This design was run with modified .lib files in place of the original ASAP7 PDK's. Gate delays, capacitances and power were changed (see the excerpt below), so these are not the results of the original ASAP7. The PDK's .lef, .gds and wire RC files are unchanged.

==> config.mk <==
export PLATFORM = asap7
export DESIGN_NAME = pipeline_ctrl_flat
export DESIGN_NICKNAME = d
export VERILOG_FILES = /design/src/rtl/pipeline_ctrl_pkg.sv /design/src/rtl/pipeline_ctrl_if.sv /design/src/rtl/pipeline_ctrl_sat_counter.sv /design/src/rtl/pipeline_ctrl.sv /design/src/flat_wrapper.sv
export SDC_FILE = /design/constraint.sdc
export NUM_CORES = 1
export LEC_CHECK = 0
export ABC_AREA = 1
export BC_NLDM_LIB_FILES = /design/modified/asap7sc7p5t_AO_RVT_FF_nldm_211120.lib /design/modified/asap7sc7p5t_INVBUF_RVT_FF_nldm_220122.lib /design/modified/asap7sc7p5t_OA_RVT_FF_nldm_211120.lib /design/modified/asap7sc7p5t_SIMPLE_RVT_FF_nldm_211120.lib /design/modified/asap7sc7p5t_SEQ_RVT_FF_nldm_220123.lib
export BUFFER_PORTS_ARGS = -buffer_cell BUFx2_ASAP7_75t_R
export CELL_PAD_IN_SITES_DETAIL_PLACEMENT = 0
export CELL_PAD_IN_SITES_GLOBAL_PLACEMENT = 1
export CORE_MARGIN = 1
export CORE_UTILIZATION = 43
export CORNER = BC
export DETAILED_ROUTE_END_ITERATION = 10
export MAX_ROUTING_LAYER = M5
export PLACE_DENSITY_LB_ADDON = 0.1
export SLEW_MARGIN = 0
export SYNTH_ARGS = -nofsm -noshare
export SYNTH_HDL_FRONTEND = slang
export SYNTH_SLANG_ARGS = --single-unit
==> constraint.sdc <==
# times in ps, capacitances in fF
create_clock -name CLK -period 180 [get_ports CLK]
set_input_delay 18 -clock CLK [delete_from_list [all_inputs] [get_ports CLK]]
set_output_delay 18 -clock CLK [all_outputs]
set_load 10 [all_outputs]
==> src/rtl/pipeline_ctrl_pkg.sv <==
// Shared types for the pipeline stall/flush controller: FSM state, latch control word,
// counter width and the load-use hazard test.
package pipeline_ctrl_pkg;

   localparam int unsigned CNT_W = 16;
   localparam int unsigned REG_W = 5;

   typedef enum logic [1:0] {
      RUN     = 2'd0,
      MEMWAIT = 2'd1,
      HALT    = 2'd2
   } ctrl_state_t;

   // One control word covering the PC and all four pipeline latches
   typedef struct packed {
      logic pc_en;
      logic ifid_en;
      logic ifid_flush;
      logic idex_en;
      logic idex_flush;
      logic idex_freeze;
      logic exmem_en;
      logic exmem_flush;
      logic memwb_en;
      logic memwb_flush;
   } ctrl_t;

   localparam ctrl_t CTRL_ALL_OFF = '0;

   localparam ctrl_t CTRL_ADVANCE = '{
      pc_en: 1'b1, ifid_en: 1'b1, ifid_flush: 1'b0,
      idex_en: 1'b1, idex_flush: 1'b0, idex_freeze: 1'b0,
      exmem_en: 1'b1, exmem_flush: 1'b0,
      memwb_en: 1'b1, memwb_flush: 1'b0
   };

   // Destination register 0 is never a real producer, so it never creates a hazard
   function automatic logic load_use_hazard(input logic             ex_load,
                                            input logic [REG_W-1:0] ex_wsel,
                                            input logic [REG_W-1:0] id_rs,
                                            input logic [REG_W-1:0] id_rt,
                                            input logic             id_uses_rt);
      return ex_load && (ex_wsel != '0) &&
             ((ex_wsel == id_rs) || (id_uses_rt && (ex_wsel == id_rt)));
   endfunction

endpackage

==> src/rtl/pipeline_ctrl_if.sv <==
// Hazard inputs and latch/PC controls exchanged between the datapath and pipeline_ctrl.
interface pipeline_ctrl_if;

   logic                                   ihit;
   logic                                   dhit;
   logic                                   mem_req;
   logic                                   ex_load;
   logic [pipeline_ctrl_pkg::REG_W-1:0]    ex_wsel;
   logic [pipeline_ctrl_pkg::REG_W-1:0]    id_rs;
   logic [pipeline_ctrl_pkg::REG_W-1:0]    id_rt;
   logic                                   id_uses_rt;
   logic                                   br_taken;
   logic                                   wb_halt;

   logic                                   pc_en;
   logic                                   ifid_en;
   logic                                   ifid_flush;
   logic                                   idex_en;
   logic                                   idex_flush;
   logic                                   idex_freeze;
   logic                                   exmem_en;
   logic                                   exmem_flush;
   logic                                   memwb_en;
   logic                                   memwb_flush;
   logic                                   halt_o;
   logic [pipeline_ctrl_pkg::CNT_W-1:0]    stall_cnt;
   logic [pipeline_ctrl_pkg::CNT_W-1:0]    flush_cnt;

   // Controller side
   modport pc (
      input  ihit, dhit, mem_req, ex_load, ex_wsel, id_rs, id_rt, id_uses_rt,
             br_taken, wb_halt,
      output pc_en, ifid_en, ifid_flush, idex_en, idex_flush, idex_freeze,
             exmem_en, exmem_flush, memwb_en, memwb_flush, halt_o,
             stall_cnt, flush_cnt
   );

   modport slave (
      input  ihit, dhit, mem_req, ex_load, ex_wsel, id_rs, id_rt, id_uses_rt,
             br_taken, wb_halt,
      output pc_en, ifid_en, ifid_flush, idex_en, idex_flush, idex_freeze,
             exmem_en, exmem_flush, memwb_en, memwb_flush, halt_o,
             stall_cnt, flush_cnt
   );

   // Datapath side
   modport master (
      output ihit, dhit, mem_req, ex_load, ex_wsel, id_rs, id_rt, id_uses_rt,
             br_taken, wb_halt,
      input  pc_en, ifid_en, ifid_flush, idex_en, idex_flush, idex_freeze,
             exmem_en, exmem_flush, memwb_en, memwb_flush, halt_o,
             stall_cnt, flush_cnt
   );

endinterface

==> src/rtl/pipeline_ctrl_sat_counter.sv <==
// Saturating up-counter with asynchronous active-low clear.
module pipeline_ctrl_sat_counter #(
   parameter int unsigned W = 16
) (
   input  logic         clk,
   input  logic         rst_n,
   input  logic         inc,
   output logic [W-1:0] cnt
);

   always_ff @(posedge clk or negedge rst_n) begin
      if (!rst_n) begin
         cnt <= '0;
      end else if (inc && (cnt != '1)) begin
         cnt <= cnt + W'(1);
      end
   end

endmodule

==> src/rtl/pipeline_ctrl.sv <==
// Stall/flush controller for the five-stage pipeline: memory-wait/halt FSM, same-cycle
// latch controls and saturating stall/flush performance counters.
module pipeline_ctrl
   import pipeline_ctrl_pkg::*;
(
   input  logic     CLK,
   input  logic     nRST,
   pipeline_ctrl_if.pc bus
);

   ctrl_state_t state;
   ctrl_state_t state_nxt;
   ctrl_t       ctrl_c;
   logic        mem_wait_c;
   logic        load_use_c;
   logic        stall_inc_c;
   logic        flush_inc_c;

   assign mem_wait_c = bus.mem_req && !bus.dhit;
   assign load_use_c = load_use_hazard(bus.ex_load, bus.ex_wsel, bus.id_rs,
                                       bus.id_rt, bus.id_uses_rt);

   always_ff @(posedge CLK or negedge nRST) begin
      if (!nRST) begin
         state <= RUN;
      end else begin
         state <= state_nxt;
      end
   end

   // Next state plus latch controls, highest-priority condition first
   always_comb begin
      state_nxt = state;
      ctrl_c    = CTRL_ADVANCE;

      unique case (state)
         RUN:     if (bus.wb_halt) state_nxt = HALT;
                  else if (mem_wait_c) state_nxt = MEMWAIT;
         MEMWAIT: if (bus.wb_halt) state_nxt = HALT;
                  else if (bus.dhit) state_nxt = RUN;
         HALT:    state_nxt = HALT;
         default: state_nxt = RUN;
      endcase

      if (state == HALT) begin
         ctrl_c = CTRL_ALL_OFF;
      end else if (mem_wait_c) begin
         // Everything holds; WB gets a bubble so the MEM instruction is not written twice
         ctrl_c             = CTRL_ALL_OFF;
         ctrl_c.memwb_flush = 1'b1;
      end else if (bus.br_taken) begin
         ctrl_c.ifid_flush = 1'b1;
         ctrl_c.idex_flush = 1'b1;
      end else if (load_use_c) begin
         ctrl_c.pc_en       = 1'b0;
         ctrl_c.ifid_en     = 1'b0;
         ctrl_c.idex_freeze = 1'b1;
      end else if (!bus.ihit) begin
         ctrl_c.pc_en      = 1'b0;
         ctrl_c.ifid_flush = 1'b1;
      end
   end

   assign bus.pc_en       = ctrl_c.pc_en;
   assign bus.ifid_en     = ctrl_c.ifid_en;
   assign bus.ifid_flush  = ctrl_c.ifid_flush;
   assign bus.idex_en     = ctrl_c.idex_en;
   assign bus.idex_flush  = ctrl_c.idex_flush;
   assign bus.idex_freeze = ctrl_c.idex_freeze;
   assign bus.exmem_en    = ctrl_c.exmem_en;
   assign bus.exmem_flush = ctrl_c.exmem_flush;
   assign bus.memwb_en    = ctrl_c.memwb_en;
   assign bus.memwb_flush = ctrl_c.memwb_flush;
   assign bus.halt_o      = (state == HALT);

   assign stall_inc_c = (state != HALT) && !ctrl_c.pc_en;
   assign flush_inc_c = ctrl_c.ifid_flush && bus.br_taken;

   pipeline_ctrl_sat_counter #(.W(CNT_W)) u_stall_cnt (
      .clk   (CLK),
      .rst_n (nRST),
      .inc   (stall_inc_c),
      .cnt   (bus.stall_cnt)
   );

   pipeline_ctrl_sat_counter #(.W(CNT_W)) u_flush_cnt (
      .clk   (CLK),
      .rst_n (nRST),
      .inc   (flush_inc_c),
      .cnt   (bus.flush_cnt)
   );

endmodule

==> src/flat_wrapper.sv <==
// flat-port wrapper written by rule: the top's interface ports become plain ports
module pipeline_ctrl_flat import pipeline_ctrl_pkg::*;
  (CLK, nRST, bus_ihit, bus_dhit, bus_mem_req, bus_ex_load, bus_ex_wsel, bus_id_rs, bus_id_rt, bus_id_uses_rt, bus_br_taken, bus_wb_halt, bus_pc_en, bus_ifid_en, bus_ifid_flush, bus_idex_en, bus_idex_flush, bus_idex_freeze, bus_exmem_en, bus_exmem_flush, bus_memwb_en, bus_memwb_flush, bus_halt_o, bus_stall_cnt, bus_flush_cnt);
  pipeline_ctrl_if bus_i ();
  input  logic CLK;
  input  logic nRST;
  input wire logic [$bits(bus_i.ihit)-1:0] bus_ihit;
  input wire logic [$bits(bus_i.dhit)-1:0] bus_dhit;
  input wire logic [$bits(bus_i.mem_req)-1:0] bus_mem_req;
  input wire logic [$bits(bus_i.ex_load)-1:0] bus_ex_load;
  input wire logic [$bits(bus_i.ex_wsel)-1:0] bus_ex_wsel;
  input wire logic [$bits(bus_i.id_rs)-1:0] bus_id_rs;
  input wire logic [$bits(bus_i.id_rt)-1:0] bus_id_rt;
  input wire logic [$bits(bus_i.id_uses_rt)-1:0] bus_id_uses_rt;
  input wire logic [$bits(bus_i.br_taken)-1:0] bus_br_taken;
  input wire logic [$bits(bus_i.wb_halt)-1:0] bus_wb_halt;
  output wire logic [$bits(bus_i.pc_en)-1:0] bus_pc_en;
  output wire logic [$bits(bus_i.ifid_en)-1:0] bus_ifid_en;
  output wire logic [$bits(bus_i.ifid_flush)-1:0] bus_ifid_flush;
  output wire logic [$bits(bus_i.idex_en)-1:0] bus_idex_en;
  output wire logic [$bits(bus_i.idex_flush)-1:0] bus_idex_flush;
  output wire logic [$bits(bus_i.idex_freeze)-1:0] bus_idex_freeze;
  output wire logic [$bits(bus_i.exmem_en)-1:0] bus_exmem_en;
  output wire logic [$bits(bus_i.exmem_flush)-1:0] bus_exmem_flush;
  output wire logic [$bits(bus_i.memwb_en)-1:0] bus_memwb_en;
  output wire logic [$bits(bus_i.memwb_flush)-1:0] bus_memwb_flush;
  output wire logic [$bits(bus_i.halt_o)-1:0] bus_halt_o;
  output wire logic [$bits(bus_i.stall_cnt)-1:0] bus_stall_cnt;
  output wire logic [$bits(bus_i.flush_cnt)-1:0] bus_flush_cnt;
  assign bus_i.ihit = bus_ihit;
  assign bus_i.dhit = bus_dhit;
  assign bus_i.mem_req = bus_mem_req;
  assign bus_i.ex_load = bus_ex_load;
  assign bus_i.ex_wsel = bus_ex_wsel;
  assign bus_i.id_rs = bus_id_rs;
  assign bus_i.id_rt = bus_id_rt;
  assign bus_i.id_uses_rt = bus_id_uses_rt;
  assign bus_i.br_taken = bus_br_taken;
  assign bus_i.wb_halt = bus_wb_halt;
  assign bus_pc_en = bus_i.pc_en;
  assign bus_ifid_en = bus_i.ifid_en;
  assign bus_ifid_flush = bus_i.ifid_flush;
  assign bus_idex_en = bus_i.idex_en;
  assign bus_idex_flush = bus_i.idex_flush;
  assign bus_idex_freeze = bus_i.idex_freeze;
  assign bus_exmem_en = bus_i.exmem_en;
  assign bus_exmem_flush = bus_i.exmem_flush;
  assign bus_memwb_en = bus_i.memwb_en;
  assign bus_memwb_flush = bus_i.memwb_flush;
  assign bus_halt_o = bus_i.halt_o;
  assign bus_stall_cnt = bus_i.stall_cnt;
  assign bus_flush_cnt = bus_i.flush_cnt;
  pipeline_ctrl u_core (.CLK(CLK), .nRST(nRST), .bus(bus_i));
endmodule
==> asap7_excerpts/config.mk <==
# From asap7/config.mk (excerpt)
# The design's config.mk overrides what is set with ?=.
export DONT_USE_CELLS          = *x1p*_ASAP7* *xp*_ASAP7*
export DONT_USE_CELLS          += SDF* ICG*
export MIN_ROUTING_LAYER       ?= M2
export MIN_CLK_ROUTING_LAYER   ?= M4
export MAX_ROUTING_LAYER       ?= M7
==> asap7_excerpts/tech.lef <==
# From asap7/lef/asap7_tech_1x_201209.lef (excerpt)
LAYER M1
  TYPE ROUTING ;
  DIRECTION VERTICAL ;
  PITCH 0.036 ;
  WIDTH 0.018 ;
END M1
LAYER M2
  TYPE ROUTING ;
  DIRECTION HORIZONTAL ;
  WIDTH 0.018 ;
  PITCH 0.045 0.036 ;
END M2
LAYER M3
  TYPE ROUTING ;
  DIRECTION VERTICAL ;
  PITCH 0.036 ;
  WIDTH 0.018 ;
END M3
LAYER M4
  TYPE ROUTING ;
  DIRECTION HORIZONTAL ;
  PITCH 0.048 ;
  WIDTH 0.024 ;
END M4
LAYER M5
  TYPE ROUTING ;
  DIRECTION VERTICAL ;
  PITCH 0.048 ;
  WIDTH 0.024 ;
END M5
LAYER M6
  TYPE ROUTING ;
  DIRECTION HORIZONTAL ;
  PITCH 0.064 ;
  WIDTH 0.032 ;
END M6
LAYER M7
  TYPE ROUTING ;
  DIRECTION VERTICAL ;
  PITCH 0.064 ;
  WIDTH 0.032 ;
  TYPE ROUTING ;
  DIRECTION VERTICAL ;
END M7
# From asap7/lef/asap7sc7p5t_28_R_1x_220121a.lef (excerpt)
SITE asap7sc7p5t
  CLASS CORE ;
  SIZE 0.054 BY 0.270 ;
END asap7sc7p5t
==> asap7_excerpts/setRC.tcl <==
# From asap7/setRC.tcl (excerpt)
# Resistance in kohm and capacitance in fF, per um of wire. Final timing uses extracted values instead.
set_layer_rc -layer M2 -resistance 4.62311E-02 -capacitance 1.84542E-01
set_layer_rc -layer M3 -resistance 3.63251E-02 -capacitance 1.53955E-01
set_layer_rc -layer M4 -resistance 2.03083E-02 -capacitance 1.89434E-01
set_layer_rc -layer M5 -resistance 1.93005E-02 -capacitance 1.71593E-01
set_layer_rc -layer M6 -resistance 1.18619E-02 -capacitance 1.76146E-01
set_layer_rc -layer M7 -resistance 1.25311E-02 -capacitance 1.47030E-01
set_wire_rc -signal -resistance 3.23151E-02 -capacitance 1.73323E-01
set_wire_rc -clock -resistance 5.13971E-02 -capacitance 1.44549E-01
==> asap7_excerpts/modified/cells.lib <==
/* modified .lib: these are not the original PDK's values */
/* Excerpt of the modified library that the flow read. It holds, for a selection of cell families,
   the type with the most instances after synthesis of run 1. Some cells of the worst setup path
   after synthesis of run 1 are included. Some of that path's arcs have their delay table, with only
   the index points near the path's slews and loads. Where several tables fit an arc's edges, the
   slowest sets its delay; tables that set no delay on this path are left out. Further tables are
   examples, with their first few index points only. All files have the units and conditions of the
   first. Everything else is left out. */
/* /design/modified/asap7sc7p5t_AO_RVT_FF_nldm_211120.lib (modified) */
library (asap7sc7p5t_AO_RVT_FF_nldm_211120) {
  delay_model : table_lookup;
  capacitive_load_unit (1,ff);
  leakage_power_unit : "1pW";
  time_unit : "1ps";
  voltage_unit : "1V";
  nom_voltage : 0.77;
  lu_table_template (delay_template_7x7_x1) {
    variable_1 : input_net_transition;
    variable_2 : total_output_net_capacitance;
  }
  cell (AO21x1_ASAP7_75t_R) {
    area : 0.08748;
    leakage_power () {
      value : 69.7128;
    }
    pin (Y) {
      direction : output;
      function : "(A1 * A2) + (B)";
      timing () {
        related_pin : "B";
        timing_sense : positive_unate;
        timing_type : combinational;
        when : "(!A1 * A2)";
        cell_fall (delay_template_7x7_x1) {
          index_1 ("10, 20, 40");
          index_2 ("1.44, 2.88, 5.76");
          values ( \
            "11.3369, 13.6813, 17.9771", \
            "12.6453, 15.0038, 19.3017", \
            "14.6972, 17.1042, 21.4355" \
          );
        }
      }
    }
    pin (A1) {
      direction : input;
      capacitance : 0.669609;
    }
    pin (A2) {
      direction : input;
      capacitance : 0.684907;
    }
    pin (B) {
      direction : input;
      capacitance : 0.68522;
    }
  }
}
/* /design/modified/asap7sc7p5t_INVBUF_RVT_FF_nldm_220122.lib (modified) */
library (asap7sc7p5t_INVBUF_RVT_FF_nldm_211120) {
  lu_table_template (delay_template_7x7_x1) {
    variable_1 : input_net_transition;
    variable_2 : total_output_net_capacitance;
  }
  cell (BUFx2_ASAP7_75t_R) {
    area : 0.0729;
    leakage_power () {
      value : 118.291;
    }
    pin (Y) {
      direction : output;
      function : "A";
    }
    pin (A) {
      direction : input;
      capacitance : 0.744384;
    }
  }
  cell (BUFx3_ASAP7_75t_R) {
    area : 0.08748;
    pin (Y) {
      direction : output;
      function : "A";
      timing () {
        related_pin : "A";
        timing_sense : positive_unate;
        timing_type : combinational;
        cell_rise (delay_template_7x7_x1) {
          index_1 ("5, 10");
          index_2 ("5.76, 11.52");
          values ( \
            "14.2283, 18.9052", \
            "15.5447, 20.2149" \
          );
        }
      }
    }
    pin (A) {
      direction : input;
      capacitance : 0.894632;
    }
  }
  cell (INVx1_ASAP7_75t_R) {
    area : 0.04374;
    leakage_power () {
      value : 33.9208;
    }
    pin (Y) {
      direction : output;
      function : "!A";
      timing () {
        related_pin : "A";
        timing_sense : negative_unate;
        timing_type : combinational;
        cell_rise (delay_template_7x7_x1) {
          index_1 ("5, 10, 20");
          index_2 ("2.88, 5.76");
          values ( \
            "8.42272, 14.2441", \
            "9.69291, 15.5446", \
            "12.3772, 18.232" \
          );
        }
      }
    }
    pin (A) {
      direction : input;
      capacitance : 0.670042;
    }
  }
}
/* /design/modified/asap7sc7p5t_OA_RVT_FF_nldm_211120.lib (modified) */
library (asap7sc7p5t_OA_RVT_FF_nldm_211120) {
  lu_table_template (delay_template_7x7_x1) {
    variable_1 : input_net_transition;
    variable_2 : total_output_net_capacitance;
  }
  power_lut_template (power_template_7x7_x1) {
    variable_1 : input_transition_time;
    variable_2 : total_output_net_capacitance;
  }
  cell (OA21x2_ASAP7_75t_R) {
    area : 0.10206;
    pin (Y) {
      direction : output;
      function : "(A1 * B) + (A2 * B)";
      timing () {
        related_pin : "B";
        timing_sense : positive_unate;
        timing_type : combinational;
        when : "(A1 * !A2)";
        cell_rise (delay_template_7x7_x1) {
          index_1 ("20, 40, 80, 160");
          index_2 ("1.44, 2.88");
          values ( \
            "9.84443, 11.1682", \
            "11.2908, 12.6491", \
            "13.3724, 14.758", \
            "16.1461, 17.6205" \
          );
        }
      }
    }
    pin (A1) {
      direction : input;
      capacitance : 0.797681;
    }
    pin (A2) {
      direction : input;
      capacitance : 0.836552;
    }
    pin (B) {
      direction : input;
      capacitance : 0.820854;
    }
  }
  cell (OAI21x1_ASAP7_75t_R) {
    area : 0.11664;
    leakage_power () {
      value : 70.5124;
    }
    pin (Y) {
      direction : output;
      function : "(!A1 * !A2) + (!B)";
      internal_power () {
        related_pin : "B";
        when : "(!A1 * A2)";
        rise_power (power_template_7x7_x1) {
          index_1 ("5, 10");
          index_2 ("0.72, 1.44");
          values ( \
            "0.62318, 0.63523", \
            "0.608744, 0.616015" \
          );
        }
      }
    }
    pin (A1) {
      direction : input;
      capacitance : 1.59858;
    }
    pin (A2) {
      direction : input;
      capacitance : 1.39181;
    }
    pin (B) {
      direction : input;
      capacitance : 1.77877;
    }
  }
}
/* /design/modified/asap7sc7p5t_SIMPLE_RVT_FF_nldm_211120.lib (modified) */
library (asap7sc7p5t_SIMPLE_RVT_FF_nldm_250407) {
  lu_table_template (delay_template_7x7) {
    variable_1 : input_net_transition;
    variable_2 : total_output_net_capacitance;
  }
  power_lut_template (power_template_7x7) {
    variable_1 : input_transition_time;
    variable_2 : total_output_net_capacitance;
  }
  cell (AND3x1_ASAP7_75t_R) {
    area : 0.08748;
    cell_leakage_power : 72.2202;
    leakage_power () {
      value : 72.2202;
    }
    pin (Y) {
      direction : output;
      function : "(A * B * C)";
      timing () {
        related_pin : "A";
        timing_sense : positive_unate;
        timing_type : combinational;
        cell_rise (delay_template_7x7) {
          index_1 ("5, 10");
          index_2 ("0.72, 1.44, 2.88");
          values ( \
            "14.431, 16.7764, 20.7813", \
            "15.5814, 17.9138, 21.9125" \
          );
        }
      }
    }
    pin (A) {
      direction : input;
      capacitance : 0.601056;
    }
    pin (B) {
      direction : input;
      capacitance : 0.563451;
    }
    pin (C) {
      direction : input;
      capacitance : 0.593784;
    }
  }
  cell (NAND2x1_ASAP7_75t_R) {
    area : 0.08748;
    cell_leakage_power : 78.8646;
    leakage_power () {
      value : 78.8646;
    }
    pin (Y) {
      direction : output;
      function : "(!A) + (!B)";
      timing () {
        related_pin : "A";
        timing_sense : negative_unate;
        timing_type : combinational;
        cell_rise (delay_template_7x7) {
          index_1 ("5, 10, 20");
          index_2 ("0.72, 1.44, 2.88");
          values ( \
            "5.42846, 6.83004, 9.55451", \
            "6.57579, 7.98574, 10.7288", \
            "8.60601, 10.2836, 13.1348" \
          );
        }
      }
    }
    pin (A) {
      direction : input;
      capacitance : 1.15451;
    }
    pin (B) {
      direction : input;
      capacitance : 1.15619;
    }
  }
  cell (NOR2x1_ASAP7_75t_R) {
    area : 0.08748;
    cell_leakage_power : 43.5793;
    leakage_power () {
      value : 43.5793;
    }
    pin (Y) {
      direction : output;
      function : "(!A * !B)";
    }
    pin (A) {
      direction : input;
      capacitance : 1.23107;
    }
    pin (B) {
      direction : input;
      capacitance : 1.24773;
    }
  }
  cell (NOR2x2_ASAP7_75t_R) {
    area : 0.1458;
    pin (Y) {
      direction : output;
      function : "(!A * !B)";
      timing () {
        related_pin : "B";
        timing_sense : negative_unate;
        timing_type : combinational;
        cell_fall (delay_template_7x7) {
          index_1 ("10, 20");
          index_2 ("5.76, 11.52, 23.04, 46.08");
          values ( \
            "10.5508, 16.2224, 27.4086, 49.6692", \
            "13.0698, 18.8236, 30.048, 52.34" \
          );
        }
      }
    }
    pin (A) {
      direction : input;
      capacitance : 2.38239;
    }
    pin (B) {
      direction : input;
      capacitance : 2.51604;
    }
  }
  cell (OR4x1_ASAP7_75t_R) {
    area : 0.10206;
    cell_leakage_power : 58.7295;
    leakage_power () {
      value : 58.7295;
    }
    pin (Y) {
      direction : output;
      function : "(A) + (B) + (C) + (D)";
      timing () {
        related_pin : "A";
        timing_sense : positive_unate;
        timing_type : combinational;
        cell_rise (delay_template_7x7) {
          index_1 ("5, 10, 20");
          index_2 ("0.72, 1.44, 2.88");
          values ( \
            "6.84699, 8.26071, 10.912", \
            "7.8253, 9.24072, 11.8998", \
            "9.17388, 10.6175, 13.2992" \
          );
        }
      }
    }
    pin (A) {
      direction : input;
      capacitance : 0.722623;
    }
    pin (B) {
      direction : input;
      capacitance : 0.67501;
    }
    pin (C) {
      direction : input;
      capacitance : 0.673567;
    }
    pin (D) {
      direction : input;
      capacitance : 0.693487;
    }
  }
  cell (TIEHIx1_ASAP7_75t_R) {
    area : 0.04374;
    cell_leakage_power : 1.03782;
    leakage_power () {
      value : 1.03782;
    }
    pin (H) {
      direction : output;
      function : "1";
    }
  }
  cell (XOR2x2_ASAP7_75t_R) {
    area : 0.16038;
    cell_leakage_power : 123.022;
    leakage_power () {
      value : 123.022;
    }
    pin (Y) {
      direction : output;
      function : "(A * !B) + (!A * B)";
      timing () {
        related_pin : "A";
        timing_sense : non_unate;
        timing_type : combinational;
        cell_rise (delay_template_7x7) {
          index_1 ("5, 10, 20");
          index_2 ("1.44, 2.88, 5.76");
          values ( \
            "22.5321, 25.0538, 29.3465", \
            "23.9633, 26.4891, 30.781", \
            "26.4525, 28.9804, 33.2749" \
          );
        }
      }
      internal_power () {
        related_pin : "B";
        rise_power (power_template_7x7) {
          index_1 ("5, 10");
          index_2 ("1.44, 2.88");
          values ( \
            "1.24706, 1.26009", \
            "1.23526, 1.25091" \
          );
        }
      }
    }
    pin (A) {
      direction : input;
      capacitance : 1.15516;
    }
    pin (B) {
      direction : input;
      capacitance : 1.25482;
    }
  }
}
/* /design/modified/asap7sc7p5t_SEQ_RVT_FF_nldm_220123.lib (modified) */
library (asap7sc7p5t_SEQ_RVT_FF_nldm_220123) {
  lu_table_template (delay_template_7x7) {
    variable_1 : input_net_transition;
    variable_2 : total_output_net_capacitance;
  }
  power_lut_template (passive_power_template_7x1) {
    variable_1 : input_transition_time;
  }
  cell (DFFASRHQNx1_ASAP7_75t_R) {
    area : 0.37908;
    leakage_power () {
      value : 160.164;
    }
    pin (QN) {
      direction : output;
      function : "IQN";
      timing () {
        related_pin : "CLK";
        timing_sense : non_unate;
        timing_type : rising_edge;
        cell_fall (delay_template_7x7) {
          index_1 ("5, 10");
          index_2 ("0.72, 1.44, 2.88");
          values ( \
            "21.183, 23.4556, 27.1188", \
            "22.0717, 24.3472, 28.0108" \
          );
        }
      }
    }
    pin (CLK) {
      direction : input;
      capacitance : 0.457868;
      internal_power () {
        when : "(!D * !RESETN * !SETN * !QN)";
        rise_power (passive_power_template_7x1) {
          index_1 ("5, 10, 20");
          values ( \
            "0.511785, 0.50438, 0.497207" \
          );
        }
      }
    }
    pin (D) {
      direction : input;
      capacitance : 0.56732;
    }
    pin (RESETN) {
      direction : input;
      capacitance : 0.730647;
    }
    pin (SETN) {
      direction : input;
      capacitance : 1.05966;
    }
    ff (IQN,IQNN) {
      clear : "!SETN";
      clocked_on : "CLK";
      next_state : "!D";
      preset : "!RESETN";
    }
  }
}
Results with the modified .lib:
# After elaboration in Yosys (flattened, before gate mapping)
# Cells that the tools add are included.
[classes] addsub=2 eq_ne=9 mux=20 reduce_logical=14
[op_table] cell="16-bit by 1-bit adder with 16-bit output, second input constant" count=2
[op_table] cell="16-bit inequality test, second input constant" count=2
[op_table] cell="2-bit 2-to-1 mux" count=6
[op_table] cell="5-bit equality test" count=2
[op_table] cell="1-bit 2-to-1 mux" count=10
[op_table] cell="10-bit 2-to-1 mux" count=1
[op_table] cell="1-bit logical AND" count=8
[op_table] cell="2-bit one-hot mux with 3 select lines" count=1
[op_table] cell="5-bit nonzero test" count=1
[op_table] cell="4-bit 2-to-1 mux" count=1
[op_table] cell="3-bit 2-to-1 mux" count=1
[op_table] cell="3-bit by 2-bit inequality test with 1-bit output, second input constant" count=1
[op_table] cell="3-bit inequality test, second input constant" count=1
[op_table] cell="2-bit by 1-bit equality test with 1-bit output, second input constant" count=1
[op_table] cell="2-bit equality test, second input constant" count=1
[op_table] cell="1-bit logical NOT" count=2
[op_table] cell="2-bit logical NOT" count=1
[op_table] cell="2-bit inequality test, second input constant" count=1
[op_table] cell="2-bit AND reduction" count=1
[op_table] cell="1-bit logical OR" count=1
[totals] reg_bits=34 in_bits=24 wordCells=48

# Longest topological paths before layout
# Gate-level depths: netlist of run 1.
[logic_depth] depth_word=11 mapped_depth=11 depth_no_buf=9

# Modules after synthesis
# From an unflattened synthesis of run 1, not the netlist that was laid out.
[hier_totals] cells_unflattened=334 area_unflattened_um2=41.086
[by_module_without_submodules] mod="pipeline_ctrl_sat_counter" n_inst=2 cells_each=136 area_per_inst_um2=17.365 seq_area_each_um2=6.065
[by_module_without_submodules] mod="pipeline_ctrl" n_inst=1 cells_each=62 area_per_inst_um2=6.357 seq_area_each_um2=0.758

# Least setup slack after synthesis of run 1
# OpenSTA, ideal clock, no wires.
[synth_timing] path_kind="flip-flop to output port" startpoint="reg u_core.state[0]" endpoint="out bus_pc_en" t_arrival_ps=147.7 required_time_ps=162.0 slack_ps=14.3 stages_incl_launch_ff=8 n_path_buf=2 path_cell_list="DFFASRHQNx1 > INVx1 > NOR2x2 > AO21x1 > AOI21x1 > OA21x2 > BUFx3 > BUFx6f"
[synth_via] elab_chain_cells=2
[synth_rtl] element="start, declared" line_no="pipeline_ctrl.sv:11" rtl="ctrl_state_t state;"
[synth_rtl] element="start signal, assigned" line_no="pipeline_ctrl.sv:27" rtl="state <= state_nxt;"
[synth_rtl] element="2-bit equality test"
[synth_rtl] element="net bus_halt_o" line_no="flat_wrapper.sv:27" rtl="output wire logic [$bits(bus_i.halt_o)-1:0] bus_halt_o;"
[synth_rtl] element="10-bit 2-to-1 mux" line_no="pipeline_ctrl.sv:45" rtl="if (state == HALT) begin"
[synth_rtl] element="end, declared" line_no="flat_wrapper.sv:17" rtl="output wire logic [$bits(bus_i.pc_en)-1:0] bus_pc_en;"
# The timed path passes the listed nets, and every way through them passes these cells.

# Final worst setup path of run 1
[layout_timing] startpoint="reg u_core.state[0]" endpoint="out bus_pc_en"
[layout_via] elab_chain_cells=2
[layout_rtl] element="2-bit equality test" line_no="pipeline_ctrl.sv:45"
[layout_rtl] element="10-bit 2-to-1 mux" line_no="pipeline_ctrl.sv:45"
# No other way between the ends.

# Use of the excerpt's cells after synthesis of run 1
[synth_cells_by_type] cell="INVx1" count=51 total_area_um2=2.231
[synth_cells_by_type] cell="OAI21x1" count=42 total_area_um2=4.899
[synth_cells_by_type] cell="DFFASRHQNx1" count=34 total_area_um2=12.889
[synth_cells_by_type] cell="NAND2x1" count=32 total_area_um2=2.799
[synth_cells_by_type] cell="XOR2x2" count=21 total_area_um2=3.368
[synth_cells_by_type] cell="NOR2x1" count=15 total_area_um2=1.312
[synth_cells_by_type] cell="OA21x2" count=10 total_area_um2=1.021
[synth_cells_by_type] cell="NOR2x2" count=5 total_area_um2=0.729
[synth_cells_by_type] cell="OR4x1" count=5 total_area_um2=0.510
[synth_cells_by_type] cell="AO21x1" count=4 total_area_um2=0.350
[synth_cells_by_type] cell="AND3x1" count=3 total_area_um2=0.262
[synth_cells_by_type] cell="BUFx2" count=3 total_area_um2=0.219
[synth_cells_by_type] cell="BUFx3" count=1 total_area_um2=0.087
[synth_cells_by_type] cell="TIEHIx1" count=1 total_area_um2=0.044
[synth_cells_by_type] cell="other types (21)" count=47 total_area_um2=6.823
[synth_cells_by_type] cell="total" count=274 total_area_um2=37.544

# Cell delays on the worst setup path before layout of run 1
# OpenSTA, ideal clock, no wires.
[synth_path_start] path_kind="flip-flop to output port" launch_clock_arrival_ps=0.0
[synth_path_arcs] cell="DFFASRHQNx1" arc="CLK->QN" edges="rise->fall" input_slew_ps=0.0 fanout=1 load_fF=0.67 cell_delay_ps=20.1
[synth_path_arcs] cell="INVx1" arc="A->Y" edges="fall->rise" input_slew_ps=8.1 fanout=3 load_fF=3.94 cell_delay_ps=11.4
[synth_path_arcs] cell="NOR2x2" arc="B->Y" edges="rise->fall" input_slew_ps=19.4 fanout=4 load_fF=12.71 cell_delay_ps=19.8
[synth_path_arcs] cell="AO21x1" arc="B->Y" edges="fall->fall" input_slew_ps=30.9 fanout=3 load_fF=4.52 cell_delay_ps=18.6
[synth_path_arcs] cell="AOI21x1" arc="B->Y" edges="fall->rise" input_slew_ps=15.7 fanout=4 load_fF=13.42 cell_delay_ps=26.8
[synth_path_arcs] cell="OA21x2" arc="B->Y" edges="rise->rise" input_slew_ps=50.5 fanout=1 load_fF=0.89 cell_delay_ps=11.3
[synth_path_arcs] cell="BUFx3" arc="A->Y" edges="rise->rise" input_slew_ps=4.1 fanout=7 load_fF=10.06 cell_delay_ps=17.5
[synth_path_arcs] cell="BUFx6f" arc="A->Y" edges="rise->rise" input_slew_ps=20.3 fanout=10 load_fF=22.51 cell_delay_ps=22.1
[synth_capture] t_arrival_ps=147.7 required_time_ps=162.0 slack_ps=14.3

Results with the modified .lib:
==> flow_results.xml, run 1 <==
<?xml version="1.0" encoding="UTF-8"?>
<metrics>
  <group name="logic_synthesis">
    <metric name="yosysTopAreaCell" unit="">DFFASRHQNx1_ASAP7_75t_R</metric>
    <metric name="synth_largest_type_area_fraction" unit="%">34.3</metric>
    <metric name="synth_cells" unit="">274</metric>
    <metric name="yosys-top-cells-count" unit="">INVx1_ASAP7_75t_R, OAI21x1_ASAP7_75t_R, DFFASRHQNx1_ASAP7_75t_R</metric>
    <metric name="most_frequent_cell_after_synthesis" unit="">INVx1_ASAP7_75t_R</metric>
    <metric name="synth.lib_cells_used.distinct" unit="">35</metric>
    <metric name="netlist_area" unit="sq um">37.5</metric>
    <metric name="synth.ff_latch_count" unit="">34</metric>
    <metric name="synth_top_flop_cell" unit="">DFFASRHQNx1_ASAP7_75t_R</metric>
    <metric name="postSynth.asyncResetShare" unit="%">100</metric>
    <metric name="syn_avg_cell_area" unit="sq um">0.137</metric>
    <metric name="ys.warnings.count" unit="">1</metric>
    <metric name="ys_top_cells_by_area" unit="">DFFASRHQNx1_ASAP7_75t_R, OAI21x1_ASAP7_75t_R, XOR2x2_ASAP7_75t_R</metric>
    <metric name="synth_sequential_area_ratio" unit="%">34.3</metric>
  </group>
  <group name="pwr">
    <metric name="proportion_of_power_drawn_by_combinational_gates" unit="%">56.9</metric>
    <metric name="cellPowerDensity" unit="nW/um^2">34100</metric>
    <metric name="static-leakage-power" unit="uW">0.0241</metric>
    <metric name="p_seq_share" unit="%">34.5</metric>
    <metric name="netSwitchingPower" unit="uW">777</metric>
    <metric name="switching_share" unit="%">50.2</metric>
    <metric name="vdd_ir_drop_max" unit="mV">6.04</metric>
    <metric name="power.internal" unit="uW">772</metric>
    <metric name="fin_total_pwr" unit="uW">1550</metric>
    <metric name="clockPowerShare" unit="%">8.6</metric>
  </group>
  <group name="route">
    <metric name="num_vias" unit="">2531</metric>
    <metric name="antenna_violating_nets_post_route" unit="">0</metric>
    <metric name="wl_m2" unit="microns">257</metric>
    <metric name="detail_route.drc_violations" unit="">0</metric>
    <metric name="drt-vias-per-instance" unit="">5.71</metric>
    <metric name="1st_pass_router_iterations" unit="">3</metric>
    <metric name="wl_m4" unit="microns">38</metric>
    <metric name="routed_wl" unit="microns">671</metric>
    <metric name="initialDrtViolationCount" unit="">23</metric>
    <metric name="detailroute.wirelength.m3" unit="microns">320</metric>
    <metric name="route.detailed.wl_per_inst" unit="microns">1.51</metric>
  </group>
  <group name="critical_path">
    <metric name="worst_setup_path_start_kind" unit="">flop</metric>
    <metric name="reg2regPathDepth" unit="">8</metric>
    <metric name="r2r_slack" unit="ps">20</metric>
    <metric name="worst_path_max_delay_cell" unit="">DFFASRHQNx1_ASAP7_75t_R</metric>
    <metric name="setup.worst_path.class" unit="">flop to primary output</metric>
    <metric name="critical_path_capture_point_type" unit="">primary output</metric>
    <metric name="crit_path_max_fanout" unit="">9</metric>
    <metric name="timing.rr.start" unit="">u_core.u_flush_cnt.cnt[0]$_DFFE_PN0P_</metric>
    <metric name="crit_chain" unit="">INVx1 -&gt; NOR2x2 -&gt; AO21x1 -&gt; AOI21x1 -&gt; OA21x2 -&gt; BUFx6f</metric>
    <metric name="worst_path_largest_cell_delay" unit="ps">24</metric>
    <metric name="worst_r2r_endpoint" unit="">u_core.u_flush_cnt.cnt[10]$_DFFE_PN0P_</metric>
    <metric name="cp_data_required_time" unit="ps">162</metric>
    <metric name="crit_arrival" unit="ps">154</metric>
  </group>
  <group name="worst_hold_path">
    <metric name="holdPathStages" unit="">4</metric>
    <metric name="timing.hold.worst.start" unit="">bus_ihit</metric>
    <metric name="min_path_type" unit="">input port to flop</metric>
    <metric name="min_to" unit="">u_core.u_stall_cnt.cnt[0]$_DFFE_PN0P_</metric>
  </group>
  <group name="clocking">
    <metric name="cts_tree" unit="">built</metric>
    <metric name="clk_transition_reported_paths" unit="ps">20</metric>
    <metric name="cts_setup_buffers" unit="">0</metric>
    <metric name="numCtsBuffers" unit="">5</metric>
    <metric name="ctsRootBufferMaster" unit="">BUFx2_ASAP7_75t_R</metric>
    <metric name="clkSinkCount" unit="">34</metric>
    <metric name="htreeDepth" unit="">2</metric>
    <metric name="cts-root-to-sink-buffers" unit="">2</metric>
    <metric name="insertion_delay" unit="ps">34</metric>
  </group>
  <group name="run_status">
    <metric name="status" unit="">completed</metric>
  </group>
  <group name="cells_and_area">
    <metric name="area.sequential" unit="sq um">12.9</metric>
    <metric name="post_route_cells_drive_above_1_share" unit="%">36.8</metric>
    <metric name="area_occupied_by_multi_input_gates" unit="sq um">20.7</metric>
    <metric name="final_core_util" unit="%">53.3</metric>
    <metric name="final_layout_fill_cell_count" unit="">537</metric>
    <metric name="nets" unit="">398</metric>
    <metric name="num_antenna_cells" unit="">0</metric>
    <metric name="syn_to_final_growth" unit="%">21.1</metric>
  </group>
  <group name="floorplan">
    <metric name="initial_core_utilization" unit="%">44.0</metric>
    <metric name="core-area" unit="sq um">85.3</metric>
    <metric name="chipWidth" unit="microns">11.3</metric>
    <metric name="floorplan.die_area" unit="sq um">129</metric>
    <metric name="die-height" unit="microns">11.3</metric>
    <metric name="design.portCount" unit="">67</metric>
    <metric name="placementRows" unit="">34</metric>
  </group>
  <group name="timing">
    <metric name="timing.final.setup_violations" unit="">0</metric>
    <metric name="rsz0062_at_grt" unit="">no</metric>
    <metric name="final_skew" unit="ps">3.61</metric>
    <metric name="setup_tns" unit="ps">0</metric>
    <metric name="final_max_slew_viol_count" unit="">0</metric>
    <metric name="post-route-min-period" unit="ps">172</metric>
    <metric name="tightestPinTransition" unit="ps">97.1</metric>
    <metric name="max_freq" unit="GHz">5.81</metric>
    <metric name="timing.final.hold_violations" unit="">0</metric>
    <metric name="layout_worst_path_cycle_share" unit="%">95.7</metric>
    <metric name="worst_slew_margin_rel" unit="%">69.7</metric>
  </group>
  <group name="grt">
    <metric name="first_global_vias" unit="">2598</metric>
    <metric name="grt_util_all_layers" unit="%">8.86</metric>
    <metric name="grt_pass1_wl" unit="microns">1130</metric>
    <metric name="gr-usage-m4" unit="%">2.35</metric>
    <metric name="use_m3" unit="%">13.4</metric>
    <metric name="grt-ovfl-total" unit="">0</metric>
    <metric name="grt_max_degree" unit="">35</metric>
    <metric name="global_route.usage.m2" unit="%">14.5</metric>
    <metric name="busiest_layer" unit="">M2</metric>
  </group>
  <group name="placement">
    <metric name="dp_hpwl" unit="microns">531</metric>
    <metric name="port-buffer-count" unit="">65</metric>
    <metric name="routability_driven_placement_congestion_ratio" unit="">0.526</metric>
  </group>
  <group name="job">
    <metric name="max_cap_violations" unit="">0</metric>
  </group>
</metrics>
final cells by class:
type                       count  share of cell area (%)
sequential                    34                    28.3
clock inverter                 3                   0.353
clock buffer                   5                   0.802
tap                           68                    4.36
tie                           35                    3.37
timing repair buffer          68                    11.2
inverter                      58                    6.09
multi-input combinational    172                    45.5
cells in the final DEF, fill, tap and decap left out, types with 2 or more instances in the layout:
cell                      n
BUFx2_ASAP7_75t_R        71
INVx1_ASAP7_75t_R        53
OAI21x1_ASAP7_75t_R      42
DFFASRHQNx1_ASAP7_75t_R  34
TIEHIx1_ASAP7_75t_R      34
NAND2x1_ASAP7_75t_R      32
XOR2x2_ASAP7_75t_R       21
NOR2x1_ASAP7_75t_R       15
OA21x2_ASAP7_75t_R       10
NAND3x1_ASAP7_75t_R       7
INVx2_ASAP7_75t_R         5
NOR2x2_ASAP7_75t_R        5
OR4x1_ASAP7_75t_R         5
XNOR2x2_ASAP7_75t_R       5
AO21x1_ASAP7_75t_R        4
OA211x2_ASAP7_75t_R       3
AOI22x1_ASAP7_75t_R       3
AND3x1_ASAP7_75t_R        3
NAND2x2_ASAP7_75t_R       3
OA22x2_ASAP7_75t_R        2
AOI21x1_ASAP7_75t_R       2
NAND3x2_ASAP7_75t_R       2
AND2x2_ASAP7_75t_R        2
BUFx6f_ASAP7_75t_R        2
layer usage:
layer | vias up | part of all wire [%]
M7 | - | 0
M6 | 0 | 0
M5 | 0 | 8.0
M4 | 52 | 5.7
M3 | 97 | 48
M2 | 1364 | 38
M1 | 1018 | -
timing repair:
item | 4_1_cts | 5_1_grt
gates cloned | 0 | 0
endpoints found under the hold margin | 2 | 0
hold buffers | 2 | 0
gates resized for setup | 1 | 2
endpoints found under the setup margin | 1 | 1
state kept, by name, summed over array words and instances (netlist names):
| register | cells |
|---|---|
| u_core.state | 2 |
| u_core.u_flush_cnt.cnt | 16 |
| u_core.u_stall_cnt.cnt | 16 |
through the flow:
step | setup WS, ps | area (sq um) | cells | hold slack, ps
after floorplan | 14.3 | 39.0 | 307 | 8.20
after global placement | 24.3 | 44.7 | 433 | 21.0
after detailed placement | 23.0 | 44.7 | 433 | 21.0
after CTS | 3.33 | 45.4 | 443 | 0.839
after global routing | 0.504 | 45.5 | 443 | 0.522
final | 7.77 | 45.5 | 443 | 2.09
power by group through the flow:
| stage | logic (uW) | clock network, uW | registers [uW] |
|---|---|---|---|
| after floorplan | 798 | 0 | 539 |
| after detailed placement | 884 | 0 | 545 |
| after global routing | 915 | 144 | 538 |
| final | 882 | 133 | 534 |
| after CTS | 887 | 137 | 534 |
| after global placement | 882 | 0 | 544 |
critical path: cells and delay by family (launching register included):
family                 cells  cell delay [ps]
DFF                        1               24
AOI/OAI and AO/OA          3               48
buffers and inverters      2               30
and+or+nand+nor            1               11
how the worst max path moves through the flow:
| stage | from | endpoint |
|---|---|---|
| 2_1_floorplan | u_core.state[0]$_DFFE_PN0P_ | bus_pc_en |
| 3_5_place_dp | u_core.u_flush_cnt.cnt[0]$_DFFE_PN0P_ | u_core.u_flush_cnt.cnt[2]$_DFFE_PN0P_ |
| 6_report | u_core.state[0]$_DFFE_PN0P_ | bus_pc_en |
| 5_1_grt | u_core.state[0]$_DFFE_PN0P_ | bus_pc_en |
| 3_3_place_gp | u_core.u_stall_cnt.cnt[0]$_DFFE_PN0P_ | u_core.u_stall_cnt.cnt[4]$_DFFE_PN0P_ |
| 4_1_cts | u_core.state[0]$_DFFE_PN0P_ | bus_pc_en |
logic make-up (layout without fill, tap and decap cells):
group                  count (synthesis)  after routing  synth area share (%)
flip-flops                            34             34                  34.3
other                                  2             35                 0.233
AO/OA/AOI/OAI                         68             68                  21.2
AND/OR/NAND/NOR                       78             78                  22.8
XOR/XNOR                              26             26                  11.1
buffers and inverters                 66            134                  10.4
Power figures use the tool's default switching activity.
==> run 2, diff against run 1 <==
--- a/config.mk
+++ b/config.mk
@@ -5,13 +5,12 @@
 export SDC_FILE = /design/constraint.sdc
 export NUM_CORES = 1
 export LEC_CHECK = 0
-export ABC_AREA = 1
 export BC_NLDM_LIB_FILES = /design/modified/asap7sc7p5t_AO_RVT_FF_nldm_211120.lib /design/modified/asap7sc7p5t_INVBUF_RVT_FF_nldm_220122.lib /design/modified/asap7sc7p5t_OA_RVT_FF_nldm_211120.lib /design/modified/asap7sc7p5t_SIMPLE_RVT_FF_nldm_211120.lib /design/modified/asap7sc7p5t_SEQ_RVT_FF_nldm_220123.lib
 export BUFFER_PORTS_ARGS = -buffer_cell BUFx2_ASAP7_75t_R
 export CELL_PAD_IN_SITES_DETAIL_PLACEMENT = 0
 export CELL_PAD_IN_SITES_GLOBAL_PLACEMENT = 1
-export CORE_MARGIN = 1
-export CORE_UTILIZATION = 43
+export CORE_MARGIN = 0.5
+export CORE_UTILIZATION = 41
 export CORNER = BC
 export DETAILED_ROUTE_END_ITERATION = 10
 export MAX_ROUTING_LAYER = M5
Results with the modified .lib:
==> flow_results.xml, run 2 <==
<?xml version="1.0" encoding="UTF-8"?>
<metrics>
  <group name="run_status">
    <metric name="status" unit="">completed</metric>
  </group>
  <group name="logic_synthesis">
    <metric name="ys_top_cells_by_area" unit="">DFFASRHQNx1_ASAP7_75t_R, XNOR2x1_ASAP7_75t_R, XNOR2x2_ASAP7_75t_R</metric>
    <metric name="postSynth.asyncResetShare" unit="%">100</metric>
    <metric name="synth_sequential_area_ratio" unit="%">44.3</metric>
    <metric name="syn_avg_cell_area" unit="sq um">0.147</metric>
    <metric name="synth_cells" unit="">198</metric>
    <metric name="yosys-top-cells-count" unit="">INVx1_ASAP7_75t_R, DFFASRHQNx1_ASAP7_75t_R, XNOR2x1_ASAP7_75t_R</metric>
    <metric name="ys.warnings.count" unit="">1</metric>
    <metric name="netlist_area" unit="sq um">29.1</metric>
    <metric name="synth_top_flop_cell" unit="">DFFASRHQNx1_ASAP7_75t_R</metric>
    <metric name="synth_largest_type_area_fraction" unit="%">44.3</metric>
    <metric name="yosysTopAreaCell" unit="">DFFASRHQNx1_ASAP7_75t_R</metric>
    <metric name="synth.lib_cells_used.distinct" unit="">32</metric>
    <metric name="most_frequent_cell_after_synthesis" unit="">INVx1_ASAP7_75t_R</metric>
    <metric name="synth.ff_latch_count" unit="">34</metric>
  </group>
  <group name="grt">
    <metric name="first_global_vias" unit="">1957</metric>
    <metric name="grt_max_degree" unit="">35</metric>
    <metric name="grt-ovfl-total" unit="">0</metric>
    <metric name="grt_util_all_layers" unit="%">8.93</metric>
    <metric name="grt_pass1_wl" unit="microns">789</metric>
  </group>
  <group name="timing">
    <metric name="final.setup.worst_slack" unit="ps">16.3</metric>
    <metric name="rsz0062_at_grt" unit="">no</metric>
    <metric name="final_max_slew_viol_count" unit="">0</metric>
    <metric name="timing.final.hold_violations" unit="">0</metric>
    <metric name="layout_worst_path_cycle_share" unit="%">91.0</metric>
    <metric name="worst_slew_margin_rel" unit="%">70.9</metric>
    <metric name="max_freq" unit="GHz">6.11</metric>
    <metric name="setup_tns" unit="ps">0</metric>
    <metric name="final_skew" unit="ps">3.13</metric>
    <metric name="post-route-min-period" unit="ps">164</metric>
    <metric name="timing.final.setup_violations" unit="">0</metric>
    <metric name="tightestPinTransition" unit="ps">93.0</metric>
  </group>
  <group name="clocking">
    <metric name="cts-root-to-sink-buffers" unit="">2</metric>
    <metric name="cts_tree" unit="">built</metric>
    <metric name="clk_transition_reported_paths" unit="ps">20</metric>
    <metric name="numCtsBuffers" unit="">5</metric>
    <metric name="post_cts_resized" unit="">0</metric>
    <metric name="ctsRootBufferMaster" unit="">BUFx2_ASAP7_75t_R</metric>
    <metric name="htreeDepth" unit="">2</metric>
    <metric name="insertion_delay" unit="ps">34</metric>
    <metric name="clkSinkCount" unit="">34</metric>
  </group>
  <group name="job">
    <metric name="max_cap_violations" unit="">0</metric>
  </group>
  <group name="critical_path">
    <metric name="cp_data_required_time" unit="ps">162</metric>
    <metric name="crit_path_max_fanout" unit="">16</metric>
    <metric name="critical_path_capture_point_type" unit="">primary output</metric>
    <metric name="worst_setup_path_start_kind" unit="">flop</metric>
    <metric name="crit_arrival" unit="ps">146</metric>
    <metric name="setup.worst_path.class" unit="">flop to primary output</metric>
  </group>
  <group name="cells_and_area">
    <metric name="layout_top_registers" unit="">u_core.u_flush_cnt.cnt x16, u_core.u_stall_cnt.cnt x16, u_core.state x2</metric>
    <metric name="final_core_util" unit="%">53.2</metric>
    <metric name="area.sequential" unit="sq um">12.9</metric>
    <metric name="final_layout_fill_cell_count" unit="">433</metric>
    <metric name="area_occupied_by_multi_input_gates" unit="sq um">13.5</metric>
    <metric name="num_antenna_cells" unit="">0</metric>
    <metric name="final_common_cell" unit="">BUFx2_ASAP7_75t_R</metric>
    <metric name="layout.cells.most_common_list" unit="">BUFx2_ASAP7_75t_R, INVx1_ASAP7_75t_R, DFFASRHQNx1_ASAP7_75t_R, TIEHIx1_ASAP7_75t_R, XNOR2x1_ASAP7_75t_R</metric>
    <metric name="syn_to_final_growth" unit="%">28.2</metric>
    <metric name="post_route_cells_drive_above_1_share" unit="%">39.2</metric>
    <metric name="nets" unit="">324</metric>
  </group>
  <group name="floorplan">
    <metric name="core-area" unit="sq um">70.1</metric>
    <metric name="design.portCount" unit="">67</metric>
    <metric name="placementRows" unit="">31</metric>
    <metric name="die-height" unit="microns">9.42</metric>
    <metric name="initial_core_utilization" unit="%">41.5</metric>
    <metric name="floorplan.die_area" unit="sq um">88.8</metric>
    <metric name="chipWidth" unit="microns">9.42</metric>
  </group>
  <group name="route">
    <metric name="uppermost_layer_routed" unit="">M5</metric>
    <metric name="routed_wl" unit="microns">468</metric>
    <metric name="wl_m2" unit="microns">195</metric>
    <metric name="wl_m4" unit="microns">27</metric>
    <metric name="drt-vias-per-instance" unit="">5.45</metric>
    <metric name="detail_route.drc_violations" unit="">0</metric>
    <metric name="detailroute.wirelength.m3" unit="microns">220</metric>
    <metric name="antenna_violating_nets_post_route" unit="">0</metric>
    <metric name="route.detailed.wl_per_inst" unit="microns">1.29</metric>
    <metric name="num_vias" unit="">1977</metric>
    <metric name="1st_pass_router_iterations" unit="">2</metric>
    <metric name="initialDrtViolationCount" unit="">23</metric>
  </group>
  <group name="pwr">
    <metric name="static-leakage-power" unit="uW">0.0189</metric>
    <metric name="cellPowerDensity" unit="nW/um^2">50300</metric>
    <metric name="vdd_ir_drop_max" unit="mV">8.47</metric>
  </group>
  <group name="placement">
    <metric name="routability_driven_placement_congestion_ratio" unit="">0.551</metric>
    <metric name="port-buffer-count" unit="">65</metric>
    <metric name="placement_stage_worst_setup_slack" unit="ps">17.5</metric>
    <metric name="dp_hpwl" unit="microns">370</metric>
  </group>
  <group name="worst_hold_path">
    <metric name="min_path_type" unit="">input port to flop</metric>
  </group>
</metrics>
[run 2: cell types whose count changed after synthesis, moves of 6 or more]
cell                 previous run  this run
OAI21x1_ASAP7_75t_R            42         4
NAND2x1_ASAP7_75t_R            32         6
XOR2x2_ASAP7_75t_R             21         0
XNOR2x1_ASAP7_75t_R             0        17
XNOR2x2_ASAP7_75t_R             5        16
NOR2x1_ASAP7_75t_R             15         7
OR3x1_ASAP7_75t_R               0         8
INVx1_ASAP7_75t_R              51        44
NAND3x1_ASAP7_75t_R             7         0
OA21x2_ASAP7_75t_R             10         4
[run 2: cell families (layout without fill, tap and decap cells)]
kind of cell              after synthesis  after routing  synth area share [%]
and+or+nand+nor                        63             63                  21.4
other                                   2             35                 0.301
DFF                                    34             34                  44.3
buffers and inverters                  50            120                  8.87
xor gates and xnor gates               33             33                  19.0
AOI/OAI and AO/OA                      16             16                  6.12
[run 2: cell type report]
class / instances / area share, %
Timing Repair Buffer: 68 / 13.3
Clock inverter: 1 / 0.117
Multi-Input combinational cell: 112 / 36.3
Inverter: 44 / 5.16
Tap cell: 62 / 4.85
Sequential cell: 34 / 34.6
Clock buffer: 7 / 1.60
Tie cell: 35 / 4.10
[run 2: critical path, stage by stage (launching register included)]
cell and delay, ps:
DFFASRHQNx1_ASAP7_75t_R 28, INVx1_ASAP7_75t_R 10, AOI22x1_ASAP7_75t_R 15, OAI21x1_ASAP7_75t_R 6
AO21x2_ASAP7_75t_R 19, INVx1_ASAP7_75t_R 8, BUFx2_ASAP7_75t_R 23
[run 2: where the power goes]
group / total [uW] / switching [uW] / internal (uW)
clock network: 153 / 92.7 / 60.7
logic: 946 / 645 / 300
registers: 776 / 130 / 647
[run 2: what timing repair did]
action / 4_1_cts / 5_1_grt
setup buffers: 0 / 0
hold buffers: 2 / 0
endpoints found under the hold margin: 2 / 0
[run 2: per-stage QoR]
stage | area [sq um] | total power, uW | hold WS, ps | cells
final | 37.3 | 1880 | 3.84 | 363
after global routing | 37.3 | 1920 | 2.94 | 363
after CTS | 37.3 | 1890 | 2.73 | 363
after detailed placement | 36.5 | 1740 | 25.9 | 353
after global placement | 36.5 | 1740 | 25.8 | 353
after floorplan | 30.5 | 1570 | 8.20 | 231
[run 2: worst paths after layout]
path | startpoint | endpoint | slack, ps | depth (start not counted)
worst min-delay path | bus_dhit | u_core.state[0]$_DFFE_PN0P_ | 4 | 3
min in group asynchronous | nRST | u_core.u_flush_cnt.cnt[1]$_DFFE_PN0P_ | 6 | 1
max in group asynchronous | nRST | u_core.u_stall_cnt.cnt[15]$_DFFE_PN0P_ | 155 | 1
worst max-delay path | u_core.state[1]$_DFFE_PN0P_ | bus_pc_en | 16 | 6
worst max register to register | u_core.u_flush_cnt.cnt[1]$_DFFE_PN0P_ | u_core.u_flush_cnt.cnt[15]$_DFFE_PN0P_ | 17 | 6
worst min register to register | u_core.u_flush_cnt.cnt[15]$_DFFE_PN0P_ | u_core.u_flush_cnt.cnt[15]$_DFFE_PN0P_ | 26 | 1
[run 2: layer usage]
metal	track usage (%)	vias to the layer above
M7	-	-
M6	-	0
M5	2.92	0
M4	2.29	41
M3	13.3	97
M2	15.3	1059
M1	-	780
